Note: the PDK is modified. The flow below ran on IHP SG13G2 with a modified .lib file, in which the cells' delays, pin capacitances and power were randomly rescaled. The results are therefore not those of the original IHP SG13G2. The other PDK files (.lef, .gds, wire RC) are unchanged.

==> src/rtl/xfer_scheduler_if.sv <==
// Handshake and queue-control bundle between the transfer scheduler, the
// deserializer, the user dequeue button and the byte queue.
interface xfer_scheduler_if;
    logic       des_ready_in;
    logic [7:0] des_data_in;
    logic       ack_out;
    logic       enq_out;
    logic [7:0] enq_data_out;
    logic       deq_req_in;
    logic       deq_out;
    logic [3:0] len_in;
    logic       busy_out;
    logic [7:0] drop_cnt_out;

    modport slave (
        input  des_ready_in, des_data_in, deq_req_in, len_in,
        output ack_out, enq_out, enq_data_out, deq_out, busy_out, drop_cnt_out
    );

    modport master (
        output des_ready_in, des_data_in, deq_req_in, len_in,
        input  ack_out, enq_out, enq_data_out, deq_out, busy_out, drop_cnt_out
    );
endinterface

==> src/rtl/xfer_scheduler.sv <==
// Round-robin enqueue/dequeue sequencer for the 8-entry byte queue.
// Optional feature macro: DROP_ON_FULL_EN (ack and count bytes that arrive while full).
module xfer_scheduler #(
    parameter int DEPTH    = 8,
    parameter int ENQ_HOLD = 1,
    parameter int DEQ_HOLD = 1
) (
    input  logic            i_clk,
    input  logic            i_rst_n,
    xfer_scheduler_if.slave bus
);
    typedef enum logic [1:0] {S_IDLE, S_ENQ, S_ACK, S_DEQ} state_t;

    localparam logic [3:0] C_DEPTH      = 4'(DEPTH);
    localparam logic [3:0] C_ENQ_RELOAD = 4'(ENQ_HOLD - 1);
    localparam logic [3:0] C_DEQ_RELOAD = 4'(DEQ_HOLD - 1);

    state_t     r_state;
    logic       r_enq;
    logic       r_deq;
    logic       r_ack;
    logic       r_busy;
    logic       r_last_deq;
    logic       r_deq_armed_n;
    logic [7:0] r_enq_data;
    logic [3:0] r_hold;

    logic w_enq_ok;
    logic w_deq_ok;
    logic w_grant_enq;
    logic w_grant_deq;
    logic w_drop;

    assign w_enq_ok    = bus.des_ready_in && (bus.len_in < C_DEPTH);
    assign w_deq_ok    = bus.deq_req_in && !r_deq_armed_n && (bus.len_in != 4'd0);
    // Under contention the side that did not win last time gets the grant.
    assign w_grant_enq = w_enq_ok && (!w_deq_ok || r_last_deq);
    assign w_grant_deq = w_deq_ok && !w_grant_enq;

`ifdef DROP_ON_FULL_EN
    logic [7:0] r_drop_cnt;

    assign w_drop = bus.des_ready_in && (bus.len_in == C_DEPTH) && !w_grant_deq;

    always_ff @(posedge i_clk or negedge i_rst_n) begin
        if (!i_rst_n) begin
            r_drop_cnt <= 8'd0;
        end else if ((r_state == S_IDLE) && w_drop && (r_drop_cnt != 8'hFF)) begin
            r_drop_cnt <= r_drop_cnt + 8'd1;
        end
    end

    assign bus.drop_cnt_out = r_drop_cnt;
`else
    assign w_drop           = 1'b0;
    assign bus.drop_cnt_out = 8'd0;
`endif

    always_ff @(posedge i_clk or negedge i_rst_n) begin
        if (!i_rst_n) begin
            r_state       <= S_IDLE;
            r_enq         <= 1'b0;
            r_deq         <= 1'b0;
            r_ack         <= 1'b0;
            r_busy        <= 1'b0;
            r_last_deq    <= 1'b1;
            r_deq_armed_n <= 1'b0;
            r_enq_data    <= 8'd0;
            r_hold        <= 4'd0;
        end else begin
            // A press re-arms only once the button has been seen released.
            if (!bus.deq_req_in) begin
                r_deq_armed_n <= 1'b0;
            end
            case (r_state)
                S_IDLE: begin
                    if (w_grant_enq) begin
                        r_state    <= S_ENQ;
                        r_enq      <= 1'b1;
                        r_busy     <= 1'b1;
                        r_enq_data <= bus.des_data_in;
                        r_hold     <= C_ENQ_RELOAD;
                        r_last_deq <= 1'b0;
                    end else if (w_grant_deq) begin
                        r_state       <= S_DEQ;
                        r_deq         <= 1'b1;
                        r_busy        <= 1'b1;
                        r_hold        <= C_DEQ_RELOAD;
                        r_last_deq    <= 1'b1;
                        r_deq_armed_n <= 1'b1;
                    end else if (w_drop) begin
                        r_state <= S_ACK;
                        r_ack   <= 1'b1;
                        r_busy  <= 1'b1;
                    end
                end
                S_ENQ: begin
                    if (r_hold == 4'd0) begin
                        r_state <= S_ACK;
                        r_enq   <= 1'b0;
                        r_ack   <= 1'b1;
                    end else begin
                        r_hold <= r_hold - 4'd1;
                    end
                end
                S_ACK: begin
                    if (!bus.des_ready_in) begin
                        r_state <= S_IDLE;
                        r_ack   <= 1'b0;
                        r_busy  <= 1'b0;
                    end
                end
                S_DEQ: begin
                    if (r_hold == 4'd0) begin
                        r_state <= S_IDLE;
                        r_deq   <= 1'b0;
                        r_busy  <= 1'b0;
                    end else begin
                        r_hold <= r_hold - 4'd1;
                    end
                end
                default: begin
                    r_state <= S_IDLE;
                end
            endcase
        end
    end

    assign bus.enq_out      = r_enq;
    assign bus.deq_out      = r_deq;
    assign bus.ack_out      = r_ack;
    assign bus.busy_out     = r_busy;
    assign bus.enq_data_out = r_enq_data;

    a_strobe_mutex: assert property (@(posedge i_clk) disable iff (!i_rst_n) !(r_enq && r_deq));
endmodule

==> src/flat_wrapper.sv <==
// flat-port wrapper written by rule: the top's interface ports become plain ports
module xfer_scheduler_flat 
#(
    parameter int DEPTH    = 8,
    parameter int ENQ_HOLD = 1,
    parameter int DEQ_HOLD = 1
)
  (i_clk, i_rst_n, bus_des_ready_in, bus_des_data_in, bus_deq_req_in, bus_len_in, bus_ack_out, bus_enq_out, bus_enq_data_out, bus_deq_out, bus_busy_out, bus_drop_cnt_out);
  xfer_scheduler_if bus_i ();
  input  logic i_clk;
  input  logic i_rst_n;
  input wire logic [$bits(bus_i.des_ready_in)-1:0] bus_des_ready_in;
  input wire logic [$bits(bus_i.des_data_in)-1:0] bus_des_data_in;
  input wire logic [$bits(bus_i.deq_req_in)-1:0] bus_deq_req_in;
  input wire logic [$bits(bus_i.len_in)-1:0] bus_len_in;
  output wire logic [$bits(bus_i.ack_out)-1:0] bus_ack_out;
  output wire logic [$bits(bus_i.enq_out)-1:0] bus_enq_out;
  output wire logic [$bits(bus_i.enq_data_out)-1:0] bus_enq_data_out;
  output wire logic [$bits(bus_i.deq_out)-1:0] bus_deq_out;
  output wire logic [$bits(bus_i.busy_out)-1:0] bus_busy_out;
  output wire logic [$bits(bus_i.drop_cnt_out)-1:0] bus_drop_cnt_out;
  assign bus_i.des_ready_in = bus_des_ready_in;
  assign bus_i.des_data_in = bus_des_data_in;
  assign bus_i.deq_req_in = bus_deq_req_in;
  assign bus_i.len_in = bus_len_in;
  assign bus_ack_out = bus_i.ack_out;
  assign bus_enq_out = bus_i.enq_out;
  assign bus_enq_data_out = bus_i.enq_data_out;
  assign bus_deq_out = bus_i.deq_out;
  assign bus_busy_out = bus_i.busy_out;
  assign bus_drop_cnt_out = bus_i.drop_cnt_out;
  xfer_scheduler #(.DEPTH(DEPTH), .ENQ_HOLD(ENQ_HOLD), .DEQ_HOLD(DEQ_HOLD)) u_core (.i_clk(i_clk), .i_rst_n(i_rst_n), .bus(bus_i));
endmodule
==> config.mk <==
export PLATFORM = ihp-sg13g2
export DESIGN_NAME = xfer_scheduler_flat
export DESIGN_NICKNAME = d
export VERILOG_FILES = /design/src/rtl/xfer_scheduler_if.sv /design/src/rtl/xfer_scheduler.sv /design/src/flat_wrapper.sv
export SDC_FILE = /design/constraint.sdc
export NUM_CORES = 1
export LEC_CHECK = 0
export ABC_AREA = 0
export BUFFER_PORTS_ARGS = -buffer_cell sg13g2_buf_2
export CORE_AREA = 35 35 111 114
export DETAILED_ROUTE_END_ITERATION = 6
export DIE_AREA = 0 0 146 149
export GPL_TIMING_DRIVEN = 1
export LIB_FILES = /design/modified/sg13g2_stdcell_typ_1p20V_25C.lib
export RECOVER_POWER = 100
export SETUP_SLACK_MARGIN = 0.4
export SYNTH_ARGS = -nofsm -noshare
export SYNTH_HDL_FRONTEND = slang
export SYNTH_SLANG_ARGS = --single-unit
==> constraint.sdc <==
create_clock -name i_clk -period 1.45 [get_ports i_clk]
set_clock_uncertainty 0.05 [all_clocks]
set_input_delay 0.29 -clock i_clk [delete_from_list [all_inputs] [get_ports i_clk]]
set_output_delay 0.29 -clock i_clk [all_outputs]
set_load 0.05 [all_outputs]
==> ihp-sg13g2_excerpts/config.mk <==
# From ihp-sg13g2/config.mk (excerpt)
# A value set with ?= is a default, which the design's own settings replace.
export DONT_USE_CELLS += \
sg13g2_lgcp_1 \
sg13g2_sighold \
sg13g2_slgcp_1 \
sg13g2_dfrbp_2
export IO_PLACER_V ?= Metal2
export IO_PLACER_H ?= Metal3
export MIN_ROUTING_LAYER    ?= Metal2
export MAX_ROUTING_LAYER    ?= Metal5
==> ihp-sg13g2_excerpts/tech.lef <==
# From ihp-sg13g2/lef/sg13g2_tech.lef (excerpt)
LAYER Metal1
  TYPE ROUTING ;
  DIRECTION HORIZONTAL ;
  PITCH 0.42 ;
  WIDTH 0.16 ;
END Metal1
LAYER Metal2
  TYPE ROUTING ;
  DIRECTION VERTICAL ;
  PITCH 0.48 ;
  WIDTH 0.20 ;
END Metal2
LAYER Metal3
  TYPE ROUTING ;
  DIRECTION HORIZONTAL ;
  PITCH 0.42 ;
  WIDTH 0.20 ;
END Metal3
LAYER Metal4
  TYPE ROUTING ;
  DIRECTION VERTICAL ;
  PITCH 0.48 ;
  WIDTH 0.20 ;
END Metal4
LAYER Metal5
  TYPE ROUTING ;
  DIRECTION HORIZONTAL ;
  PITCH 0.42 ;
  WIDTH 0.20 ;
END Metal5
# From ihp-sg13g2/lef/sg13g2_stdcell.lef (excerpt)
SITE CoreSite
  CLASS CORE ;
  SIZE 0.48 BY 3.78 ;
END CoreSite
==> ihp-sg13g2_excerpts/setRC.tcl <==
# From ihp-sg13g2/setRC.tcl (excerpt)
# kohm/um and pF/um, for estimates until the routed wires are extracted.
set_layer_rc -layer Metal2 -resistance 2.53519E-03 -capacitance 1.69121E-04
set_layer_rc -layer Metal3 -resistance 1.54329E-03 -capacitance 1.82832E-04
set_layer_rc -layer Metal4 -resistance 6.31424E-04 -capacitance 1.66454E-04
set_layer_rc -layer Metal5 -resistance 6.84051E-04 -capacitance 8.57431E-05
set_wire_rc -signal -resistance 2.07259E-03 -capacitance 1.73072E-04
set_wire_rc -clock -resistance 2.48603E-03 -capacitance 1.44812E-04
==> ihp-sg13g2_excerpts/modified/cells.lib <==
/* modified .lib: these are not the original PDK's values */
/* An excerpt, not the whole library; the values are the modified ones that the flow read. It holds,
   for a selection of cell families, the type with the most instances after synthesis. Some cells of
   the worst setup path after layout are included. Some of that path's arcs have their delay table,
   with only the index points near the path's slews and loads. Further tables are examples, with
   their first few index points only. Everything else is left out. */
/* /design/modified/sg13g2_stdcell_typ_1p20V_25C.lib (modified) */
library (sg13g2_stdcell_typ_1p20V_25C) {
  delay_model : table_lookup;
  capacitive_load_unit (1,pf);
  leakage_power_unit : "1pW";
  time_unit : "1ns";
  voltage_unit : "1V";
  nom_voltage : 1.2;
  power_lut_template (POWER_7x7ds1) {
    variable_1 : input_transition_time;
    variable_2 : total_output_net_capacitance;
  }
  lu_table_template (TIMING_DELAY_7x7ds1) {
    variable_1 : input_net_transition;
    variable_2 : total_output_net_capacitance;
  }
  power_lut_template (passive_POWER_7x1ds1) {
    variable_1 : input_transition_time;
  }
  cell (sg13g2_a21oi_1) {
    area : 9.072;
    cell_leakage_power : 87.0025;
    pin (Y) {
      direction : "output";
      function : "!((A1*A2)+B1)";
      timing () {
        related_pin : "A1";
        timing_sense : negative_unate;
        timing_type : combinational;
        cell_rise (TIMING_DELAY_7x7ds1) {
          index_1 ("0.0186, 0.0966, 0.174");
          index_2 ("0.001, 0.0234");
          values ( \
            "0.0581686, 0.221592", \
            "0.0900833, 0.261841", \
            "0.107553, 0.29568" \
          );
        }
      }
    }
    pin (A1) {
      direction : "input";
      capacitance : 0.00301392;
      rise_capacitance : 0.00298592;
      fall_capacitance : 0.00304192;
    }
    pin (A2) {
      direction : "input";
      capacitance : 0.00304949;
      rise_capacitance : 0.00309582;
      fall_capacitance : 0.00300316;
    }
    pin (B1) {
      direction : "input";
      capacitance : 0.00287829;
      rise_capacitance : 0.0029488;
      fall_capacitance : 0.00280779;
    }
  }
  cell (sg13g2_and3_1) {
    area : 12.7008;
    cell_leakage_power : 58.6648;
    pin (X) {
      direction : "output";
      function : "(A*B*C)";
      timing () {
        related_pin : "A";
        timing_sense : positive_unate;
        timing_type : combinational;
        cell_rise (TIMING_DELAY_7x7ds1) {
          index_1 ("0.0186, 0.0966");
          index_2 ("0.001, 0.0234");
          values ( \
            "0.0665263, 0.122476", \
            "0.090058, 0.146385" \
          );
        }
      }
    }
    pin (A) {
      direction : "input";
      capacitance : 0.00223143;
      rise_capacitance : 0.00222517;
      fall_capacitance : 0.00223769;
    }
    pin (B) {
      direction : "input";
      capacitance : 0.00221268;
      rise_capacitance : 0.00224975;
      fall_capacitance : 0.00217562;
    }
    pin (C) {
      direction : "input";
      capacitance : 0.00221978;
      rise_capacitance : 0.00226742;
      fall_capacitance : 0.00217215;
    }
  }
  cell (sg13g2_buf_1) {
    area : 7.2576;
    cell_leakage_power : 40.8173;
    pin (X) {
      direction : "output";
      function : "A";
      timing () {
        related_pin : "A";
        timing_sense : positive_unate;
        timing_type : combinational;
        cell_rise (TIMING_DELAY_7x7ds1) {
          index_1 ("0.0186, 0.0966, 0.174");
          index_2 ("0.001, 0.0234");
          values ( \
            "0.0427428, 0.0991709", \
            "0.0713579, 0.128336", \
            "0.0892577, 0.14687" \
          );
        }
      }
      internal_power () {
        related_pin : "A";
        rise_power (POWER_7x7ds1) {
          index_1 ("0.0186, 0.0966");
          index_2 ("0.001, 0.0234, 0.039");
          values ( \
            "0.00937165, 0.010044, 0.0100268", \
            "0.0089266, 0.00947774, 0.00960369" \
          );
        }
      }
    }
    pin (A) {
      direction : "input";
      capacitance : 0.00219549;
      rise_capacitance : 0.00222395;
      fall_capacitance : 0.00216703;
    }
  }
  cell (sg13g2_dfrbpq_1) {
    area : 48.9888;
    cell_leakage_power : 296.099;
    pin (Q) {
      direction : "output";
      function : "IQ";
      timing () {
        related_pin : "CLK";
        timing_sense : non_unate;
        timing_type : rising_edge;
        cell_fall (TIMING_DELAY_7x7ds1) {
          index_1 ("0.0186, 0.0966");
          index_2 ("0.001, 0.0234, 0.039");
          values ( \
            "0.174342, 0.236303, 0.275416", \
            "0.21684, 0.278944, 0.318211" \
          );
        }
      }
    }
    pin (CLK) {
      direction : "input";
      capacitance : 0.00188338;
      rise_capacitance : 0.00201916;
      fall_capacitance : 0.00172498;
      internal_power () {
        rise_power (passive_POWER_7x1ds1) {
          index_1 ("0.0186, 0.0966");
          values ( \
            "0.0106049, 0.0102341" \
          );
        }
      }
    }
    pin (D) {
      direction : "input";
      capacitance : 0.000965342;
      rise_capacitance : 0.00095848;
      fall_capacitance : 0.00097221;
    }
    pin (RESET_B) {
      direction : "input";
      capacitance : 0.00345893;
      rise_capacitance : 0.00346568;
      fall_capacitance : 0.0034533;
    }
    ff (IQ,IQN) {
      clear : "RESET_B'";
      clocked_on : "CLK";
      next_state : "D";
    }
  }
  cell (sg13g2_inv_1) {
    area : 5.4432;
    cell_leakage_power : 36.5419;
    pin (Y) {
      direction : "output";
      function : "!(A)";
      timing () {
        related_pin : "A";
        timing_sense : negative_unate;
        timing_type : combinational;
        cell_rise (TIMING_DELAY_7x7ds1) {
          index_1 ("0.0186, 0.0966, 0.174");
          index_2 ("0.001, 0.0234, 0.039");
          values ( \
            "0.0178913, 0.0738603, 0.111479", \
            "0.0346551, 0.11082, 0.149938", \
            "0.0430296, 0.140096, 0.183776" \
          );
        }
      }
    }
    pin (A) {
      direction : "input";
      capacitance : 0.00220794;
      rise_capacitance : 0.00224778;
      fall_capacitance : 0.0021681;
    }
  }
  cell (sg13g2_mux2_1) {
    area : 18.144;
    cell_leakage_power : 110.853;
    pin (X) {
      direction : "output";
      function : "(!S*A0)+(S*A1)";
      timing () {
        related_pin : "A0";
        timing_sense : positive_unate;
        timing_type : combinational;
        cell_rise (TIMING_DELAY_7x7ds1) {
          index_1 ("0.0186, 0.0966");
          index_2 ("0.001, 0.0234");
          values ( \
            "0.0590995, 0.111927", \
            "0.0856657, 0.138743" \
          );
        }
      }
      internal_power () {
        related_pin : "S";
        rise_power (POWER_7x7ds1) {
          index_1 ("0.0186, 0.0966");
          index_2 ("0.001, 0.0234, 0.039");
          values ( \
            "0.0103475, 0.0107814, 0.0108128", \
            "0.0102434, 0.0106553, 0.0107218" \
          );
        }
      }
    }
    pin (A0) {
      direction : "input";
      capacitance : 0.00189077;
      rise_capacitance : 0.00191965;
      fall_capacitance : 0.00186189;
    }
    pin (A1) {
      direction : "input";
      capacitance : 0.00196153;
      rise_capacitance : 0.00199029;
      fall_capacitance : 0.00193278;
    }
    pin (S) {
      direction : "input";
      capacitance : 0.00343421;
      rise_capacitance : 0.00346568;
      fall_capacitance : 0.00340274;
    }
  }
  cell (sg13g2_nand2_1) {
    area : 7.2576;
    pin (Y) {
      direction : "output";
      function : "!(A*B)";
      timing () {
        related_pin : "B";
        timing_sense : negative_unate;
        timing_type : combinational;
        cell_fall (TIMING_DELAY_7x7ds1) {
          index_1 ("0.174, 0.3294");
          index_2 ("0.001, 0.0234");
          values ( \
            "0.0717521, 0.190468", \
            "0.0895631, 0.240158" \
          );
        }
      }
    }
    pin (A) {
      direction : "input";
      capacitance : 0.00285707;
      rise_capacitance : 0.00289836;
      fall_capacitance : 0.00281578;
    }
    pin (B) {
      direction : "input";
      capacitance : 0.00294834;
      rise_capacitance : 0.00306507;
      fall_capacitance : 0.0028316;
    }
  }
  cell (sg13g2_nand2b_1) {
    area : 9.072;
    cell_leakage_power : 54.0196;
    pin (Y) {
      direction : "output";
      function : "!(!A_N*B)";
    }
    pin (A_N) {
      direction : "input";
      capacitance : 0.00221976;
      rise_capacitance : 0.00224938;
      fall_capacitance : 0.00219014;
    }
    pin (B) {
      direction : "input";
      capacitance : 0.00299512;
      rise_capacitance : 0.00311227;
      fall_capacitance : 0.00287797;
    }
  }
  cell (sg13g2_nor2_1) {
    area : 7.2576;
    cell_leakage_power : 35.6571;
    pin (Y) {
      direction : "output";
      function : "!(A+B)";
    }
    pin (A) {
      direction : "input";
      capacitance : 0.0022197;
      rise_capacitance : 0.00219889;
      fall_capacitance : 0.0022405;
    }
    pin (B) {
      direction : "input";
      capacitance : 0.00213091;
      rise_capacitance : 0.00218472;
      fall_capacitance : 0.0020771;
    }
  }
  cell (sg13g2_nor4_1) {
    area : 10.8864;
    pin (Y) {
      direction : "output";
      function : "!(A+B+C+D)";
      timing () {
        related_pin : "C";
        timing_sense : negative_unate;
        timing_type : combinational;
        cell_rise (TIMING_DELAY_7x7ds1) {
          index_1 ("0.0186, 0.0966");
          index_2 ("0.001, 0.0234");
          values ( \
            "0.0790814, 0.295284", \
            "0.0984685, 0.316213" \
          );
        }
      }
    }
    pin (A) {
      direction : "input";
      capacitance : 0.00218033;
      rise_capacitance : 0.00215525;
      fall_capacitance : 0.0022054;
    }
    pin (B) {
      direction : "input";
      capacitance : 0.00219219;
      rise_capacitance : 0.00218553;
      fall_capacitance : 0.00219885;
    }
    pin (C) {
      direction : "input";
      capacitance : 0.0021698;
      rise_capacitance : 0.0021799;
      fall_capacitance : 0.00215969;
    }
    pin (D) {
      direction : "input";
      capacitance : 0.00206779;
      rise_capacitance : 0.00213486;
      fall_capacitance : 0.00200073;
    }
  }
  cell (sg13g2_o21ai_1) {
    area : 9.072;
    cell_leakage_power : 87.3816;
    pin (Y) {
      direction : "output";
      function : "!((A1+A2)*B1)";
      timing () {
        related_pin : "A2";
        timing_sense : negative_unate;
        timing_type : combinational;
        cell_fall (TIMING_DELAY_7x7ds1) {
          index_1 ("0.0966, 0.174, 0.3294");
          index_2 ("0.001, 0.0234");
          values ( \
            "0.080084, 0.215988", \
            "0.0963473, 0.252995", \
            "0.115586, 0.312588" \
          );
        }
      }
    }
    pin (A1) {
      direction : "input";
      capacitance : 0.00273096;
      rise_capacitance : 0.00280599;
      fall_capacitance : 0.00265593;
    }
    pin (A2) {
      direction : "input";
      capacitance : 0.00270589;
      rise_capacitance : 0.00285731;
      fall_capacitance : 0.00255446;
    }
    pin (B1) {
      direction : "input";
      capacitance : 0.0025998;
      rise_capacitance : 0.00267269;
      fall_capacitance : 0.00252691;
    }
  }
  cell (sg13g2_or2_1) {
    area : 9.072;
    cell_leakage_power : 72.3838;
    pin (X) {
      direction : "output";
      function : "(A+B)";
      timing () {
        related_pin : "A";
        timing_sense : positive_unate;
        timing_type : combinational;
        cell_rise (TIMING_DELAY_7x7ds1) {
          index_1 ("0.0186, 0.0966");
          index_2 ("0.001, 0.0234, 0.039");
          values ( \
            "0.0569304, 0.123564, 0.167432", \
            "0.0944657, 0.161628, 0.205549" \
          );
        }
      }
    }
    pin (A) {
      direction : "input";
      capacitance : 0.00182687;
      rise_capacitance : 0.00181988;
      fall_capacitance : 0.00183386;
    }
    pin (B) {
      direction : "input";
      capacitance : 0.00169987;
      rise_capacitance : 0.00173823;
      fall_capacitance : 0.0016615;
    }
  }
  cell (sg13g2_tielo) {
    area : 7.2576;
    cell_leakage_power : 34.1303;
    pin (L_LO) {
      direction : "output";
      function : "0";
    }
  }
}
(results with the modified .lib)
* Word level (Yosys, flattened, before mapping)
Cells that the tools add are included.
** Storage, ports and cells
- Register bits after elaboration :: 20
- Output and inout bits :: 20
** Operators by class
- Add/subtract/negate cells :: 1
- $lt $le $gt $ge :: 1
- Eq/ne operators :: 11
- Multiplexer cells :: 26
- Reduce and logical (&&, ||, !) cells :: 27
** Operators by type and width (count)
- $mux 1 :: 12
- $mux 4 :: 3
- $reduce_and 4->1 :: 3
- $mux 2 :: 5
- $reduce_bool 2->1 :: 5
- $reduce_and 3->1 :: 3
- $ne 2x1->1 const B :: 4
- $pmux 2 s4 :: 1
- $pmux 4 s2 :: 1
- $ne 2x2->1 const B :: 3
- $pmux 1 s2 :: 3
- $logic_and 1x1->1 :: 5
- $eq 2x2->1 const B :: 2
- $logic_not 4->1 :: 1
- $lt 4x4->1 const B :: 1
- $reduce_and 2->1 :: 2
- $reduce_bool 4->1 :: 1
- $sub 4x1->4 const B :: 1
- $logic_not 1->1 :: 3
- $ne 3x1->1 const B :: 1
- $pmux 1 s3 :: 1
- $reduce_bool 3->1 :: 1
- $eq 2x1->1 const B :: 1
- $logic_not 2->1 :: 1
- other kinds (2) :: 2

* Depth between registers and ports, before layout
- Depth in word-level cells :: 11
- Mapped depth :: 4
- Gate-level depth less buffers :: 4

* Worst setup path after synthesis
No wires, ideal clock.
- Kind :: input -> register
- From :: input bus_len_in[3]
- To :: register u_core.r_enq_data[0] (netlist: u_core.bus.enq_data_out[0])
- Library setup time :: 0.136 ns
- Arrival time :: 0.832 ns
- Data required time :: 1.264 ns
- Slack :: 0.432 ns
- Stages :: 4
- Cell sequence :: nand2b_1 or3_1 a21oi_2 mux2_1
** Between the ends
- Longest elaborated chain between the ends :: 6
- Elaborated cells between the ends (all ways) :: 8
- Those cells by class :: 1 x order compare; 7 x reduce/logical
** Ends and longest elaborated chain
- start, declared :: RTL line flat_wrapper.sv:15 : input wire logic [$bits(bus_i.len_in)-1:0] bus_len_in;
- parallel branches: the longest is 4 deep, another holds $lt 4x4->1
- $logic_and 1x1->1 * :: RTL line xfer_scheduler.sv:37 : assign w_grant_enq = w_enq_ok && (!w_deq_ok || r_last_deq);
- $reduce_and 2->1 (no source line) *
- end signal, assigned :: RTL line xfer_scheduler.sv:81 : r_enq_data <= bus.des_data_in;
- end, declared :: RTL line xfer_scheduler.sv:25 : logic [7:0] r_enq_data;
Every way passes the cells marked *.
A chain may end at the register's enable or synchronous reset.

* Worst setup path after layout
- From :: register u_core.r_hold[2]
- To :: register u_core.r_busy (netlist: u_core.bus.busy_out)
** Between the ends
- Longest elaborated chain between the ends :: 3
** Ends and longest elaborated chain
- start, declared :: RTL line xfer_scheduler.sv:26 : logic [3:0] r_hold;
- start signal, assigned :: RTL line xfer_scheduler.sv:103 : r_hold <= r_hold - 4'd1;
- start signal, assigned :: RTL line xfer_scheduler.sv:119 : r_hold <= r_hold - 4'd1;
- $logic_not 4->1 :: RTL line xfer_scheduler.sv:114 : if (r_hold == 4'd0) begin
- $ne 2x1->1 (no source line)
- $reduce_and 4->1 (no source line)
- end signal, assigned :: RTL line xfer_scheduler.sv:94 : r_busy <= 1'b1;
- end signal, assigned :: RTL line xfer_scheduler.sv:110 : r_busy <= 1'b0;
- end signal, assigned :: RTL line xfer_scheduler.sv:117 : r_busy <= 1'b0;
- end, declared :: RTL line xfer_scheduler.sv:22 : logic r_busy;
No other way between the ends.

* Cells and area after synthesis, for the excerpt's cell types
** Instances and area
- dfrbpq_1 :: count 20, area of all instances 979.8 um^2
- mux2_1 :: count 10, area of all instances 181.4 um^2
- buf_1 :: count 10, area of all instances 72.6 um^2
- o21ai_1 :: count 6, area of all instances 54.4 um^2
- inv_1 :: count 5, area of all instances 27.2 um^2
- a21oi_1 :: count 4, area of all instances 36.3 um^2
- nand2b_1 :: count 4, area of all instances 36.3 um^2
- nand2_1 :: count 4, area of all instances 29.0 um^2
- nor2_1 :: count 4, area of all instances 29.0 um^2
- nor4_1 :: count 3, area of all instances 32.7 um^2
- or2_1 :: count 2, area of all instances 18.1 um^2
- and3_1 :: count 1, area of all instances 12.7 um^2
- tielo :: count 1, area of all instances 7.3 um^2
- other types (10) :: count 16, area of all instances 186.8 um^2
- all cells :: count 90, area of all instances 1703.6 um^2

* Cell delays on the worst setup path of the routed design
With extracted wires. A load is pins plus wire; the timer also models wire resistance, so a delay can differ from the table's value at that load.
** Launch
- Kind :: register -> register
- Launch clock arrival :: 0.1506 ns
** Arc by arc
- dfrbpq_1 :: timing arc CLK -> Q, transitions rise -> fall, input wire delay 0.0000 ns, input transition 0.0295 ns, output load 0.0210 pF, cell delay 0.2355 ns, output arrival 0.3862 ns
- nor4_1 :: timing arc C -> Y, transitions fall -> rise, input wire delay 0.0003 ns, input transition 0.0816 ns, output load 0.0177 pF, cell delay 0.2564 ns, output arrival 0.6429 ns
- nand2_1 :: timing arc B -> Y, transitions rise -> fall, input wire delay 0.0004 ns, input transition 0.2771 ns, output load 0.0144 pF, cell delay 0.1672 ns, output arrival 0.8106 ns
- a21oi_1 :: timing arc A1 -> Y, transitions fall -> rise, input wire delay 0.0001 ns, input transition 0.1212 ns, output load 0.0107 pF, cell delay 0.1721 ns, output arrival 0.9829 ns
- o21ai_1 :: timing arc A2 -> Y, transitions rise -> fall, input wire delay 0.0001 ns, input transition 0.1386 ns, output load 0.0014 pF, cell delay 0.0913 ns, output arrival 1.0742 ns
** End of the path
- Arrival time :: 1.0742 ns
- Data required time :: 1.4162 ns
- Slack :: 0.3419 ns

(results with the modified .lib)
==> run_results.csv <==
group,metric,value,unit
worst_setup_path,max_stage_delay,0.26,ns
clock_tree,cts_resized,1,
clock_tree,postCtsHoldBufs,0,
clock_tree,clockBufferDepth,2,
grt,antenna_found_initial,0,
sta,fin_crit,1.11,ns
sta,fin_tns_setup,0,ns
floorplan,start_util,29.7,%
hold_path,hold_path_end,"u_core.bus.enq_data_out[2]",
sta,rsz0062_at_grt,"false",
detailed_routing,viasPerCell,5.67,
sta,finalHoldViolCount,0,
grt,grt_pass1_vias,764,
floorplan,ios,36,
floorplan,nWellTaps,0,
clock_tree,cts.sinks,20,
synth,ys_ff_latch,20,
sta,fin_hold_ws,0.250,ns
synth,synth.avg_cell_area,18.9,um2
worst_setup_path,worstPathMaxFanout,6,
worst_setup_path,path_class,"reg -> reg",
worst_setup_path,rrSetupSlack,0.34,ns
detailed_routing,ant_nets,0,
clock_tree,cts_tree,"done",
detailed_routing,first_pass_iters,4,
floorplan,core-area,5730,um2
synth,synthMuxAreaShare,10.7,%
hold_path,hold_start,"bus_des_data_in[2]",
hold_path,holdCritPathClass,"in -> reg",
sta,final.period_utilization,76.4,%
cells_and_area,nets,142,
synth,synth_top_area_share,57.5,%
synth,syn_area,1700,um2
worst_setup_path,crit_path_cell_trace,"nor4_1, nand2_1, a21oi_1, o21ai_1",
detailed_routing,wirelength,3620,um
worst_setup_path,slowest_stage,"nor4_1",
worst_setup_path,cp-end-kind,"flip-flop",
cells_and_area,final_common_cell,"dfrbpq_1",
detailed_routing,drt_iter0_markers,46,
sta,max_freq,902,MHz
floorplan,dieWidth,146,um
flow_run,maxCapViolations,0,
place,place.port_buffers,27,
grt,grt_pass1_wl,5240,um
pwr,powerDensity,1070,nW/um2
sta,relSlewSlack,88.9,%
synth,yosysUniqueCellTypes,23,
grt,grt_start_max_net_pins,9,
cells_and_area,syn2layout_area_growth,17.0,%
worst_setup_path,cp.arrival,1.07,ns
sta,worst_pin_slew,0.277,ns
cells_and_area,drive_gt1_share,15.3,%
floorplan,die_area,21800,um2
clock_tree,clkLatencyLatePin,0.15,ns
clock_tree,htreeDepth,2,
worst_setup_path,worst_r2r_path_depth,4,
detailed_routing,post-route-drc-count,0,
outcome,status,"finished, final reports clean",
synth,ys_top_cells_by_area,"dfrbpq_1 (58%), mux2_1 (11%), buf_1 (4.3%), o21ai_1 (3.2%), nand3b_1 (2.2%)",
worst_setup_path,critPathRequiredTime,1.42,ns
clock_tree,path_clk_slew,0.03,ns
synth,yosysTopAreaCell,"dfrbpq_1",
synth,netlist_instances,90,
worst_setup_path,worstReg2RegEnd,"u_core.bus.busy_out",
hold_path,min_delay_path_depth,2,
detailed_routing,vias,703,
synth,synth_xor_area_share,0,%
pwr,power_leakage,0.140,uW
detailed_routing,wl_per_cell,29.2,um
clock_tree,cts_setup_buffers,0,
pwr,irDropWorstVdd,3.72,mV
sta,final-setup-viol-count,0,
synth,synth-compound-area-share,8.20,%
cells_and_area,antenna_cells,0,
sta,drv_slew,0,
place,place_hpwl,3080,um
pwr,total_power,2140,uW
synth,synth-simple-area-share,17.4,%
sta,drv_fanout,0,
floorplan,num_rows,20,
worst_setup_path,r2r-start,"u_core.r_hold[2]",
synth,ys_seq_area_share,57.5,%
clock_tree,cts-root-buf,"buf_4",
floorplan,die_y,149,um
worst_setup_path,startpoint_type,"flip-flop",
synth,synth_comb_area_leader,"simple AND/OR/NAND/NOR gates",
grt,grtUsageTotal,2.28,%
clock_tree,cts_buffers,5,
synth,ys_warn_count,1,
grt,overflow,0,
place,routabilityCongestion,0.517,
cells_and_area,final_cell_mix,"dfrbpq_1 (20), buf_1 (19), buf_2 (13)",
==> layout make-up <==
| type | instances | area (um2) |
|---|---|---|
| Timing Repair Buffer | 32 | 256 |
| Tie cell | 8 | 58.1 |
| Fill cell | 383 | 3740 |
| Clock buffer | 5 | 72.6 |
| Multi-Input combinational cell | 54 | 601 |
| Inverter | 5 | 27.2 |
| Sequential cell | 20 | 980 |
==> layer usage <==
layer | GRT usage, % | wire length (um)
Metal2 | 4.37 | 1590
Metal3 | 4.68 | 1990
Metal4 | 0 | 40
Metal5 | 0 | 0
==> how the worst max path moves through the flow <==
stage,from,end
after floorplan,bus_len_in[3],u_core.bus.enq_data_out[0]
final,u_core.r_hold[2],u_core.bus.busy_out
after global routing,u_core.r_hold[2],u_core.bus.busy_out
after global placement,bus_len_in[3],u_core.bus.enq_data_out[5]
after detailed placement,bus_len_in[3],u_core.bus.enq_data_out[1]
after CTS,bus_len_in[3],u_core.bus.enq_data_out[6]
==> cells by family (layout without fill, tap and decap cells) <==
kind of cell           after synthesis  in the layout
other                                1              8
and+or+nand+nor                     30             30
muxes                               10             10
AOI/OAI and AO/OA                   14             14
DFF                                 20             20
buffers and inverters               15             42
==> stage by stage <==
stage                     utilization [%]  cells  area [um2]  setup WS, ns
after floorplan                         -     97        1750         0.432
after global placement               34.2    119        1960         0.300
after detailed placement             34.2    119        1960         0.248
after global routing                 34.8    124        1990         0.250
final                                34.8    124        1990         0.342
after CTS                            35.7    124        2050         0.410
==> report_power, final <==
group	internal, uW	switching [uW]
sequential	1010	75.9
clock	207	95.5
combinational	289	462
total	1510	634
==> state kept, by name, summed over array words and instances (netlist names) <==
signal,cells
u_core.bus.ack_out,1
u_core.bus.busy_out,1
u_core.bus.deq_out,1
u_core.bus.enq_data_out,8
u_core.bus.enq_out,1
u_core.r_deq_armed_n,1
u_core.r_hold,4
u_core.r_last_deq,1
u_core.r_state,2
==> synthesized netlist by cell type <==
cell	n
mux2_1	10
a21oi_2	1
nor4_2	1
and2_1	1
nor2b_1	2
inv_1	5
a22oi_1	2
or2_2	1
a21oi_1	4
nor2_1	4
nand2b_1	4
a21o_1	1
nor3_1	3
dfrbpq_1	20
o21ai_1	6
tielo	1
or2_1	2
nand2_1	4
nor4_1	3
or3_1	1
buf_1	10
and3_1	1
nand3b_1	3
==> critical path: cells and delay by family, from the launching register on <==
| kind | cells | cell delay (ns) |
|---|---|---|
| AOI/OAI and AO/OA | 2 | 0.26 |
| DFF | 1 | 0.24 |
| and+or+nand+nor | 2 | 0.43 |
(Power assumes the default switching activity.)
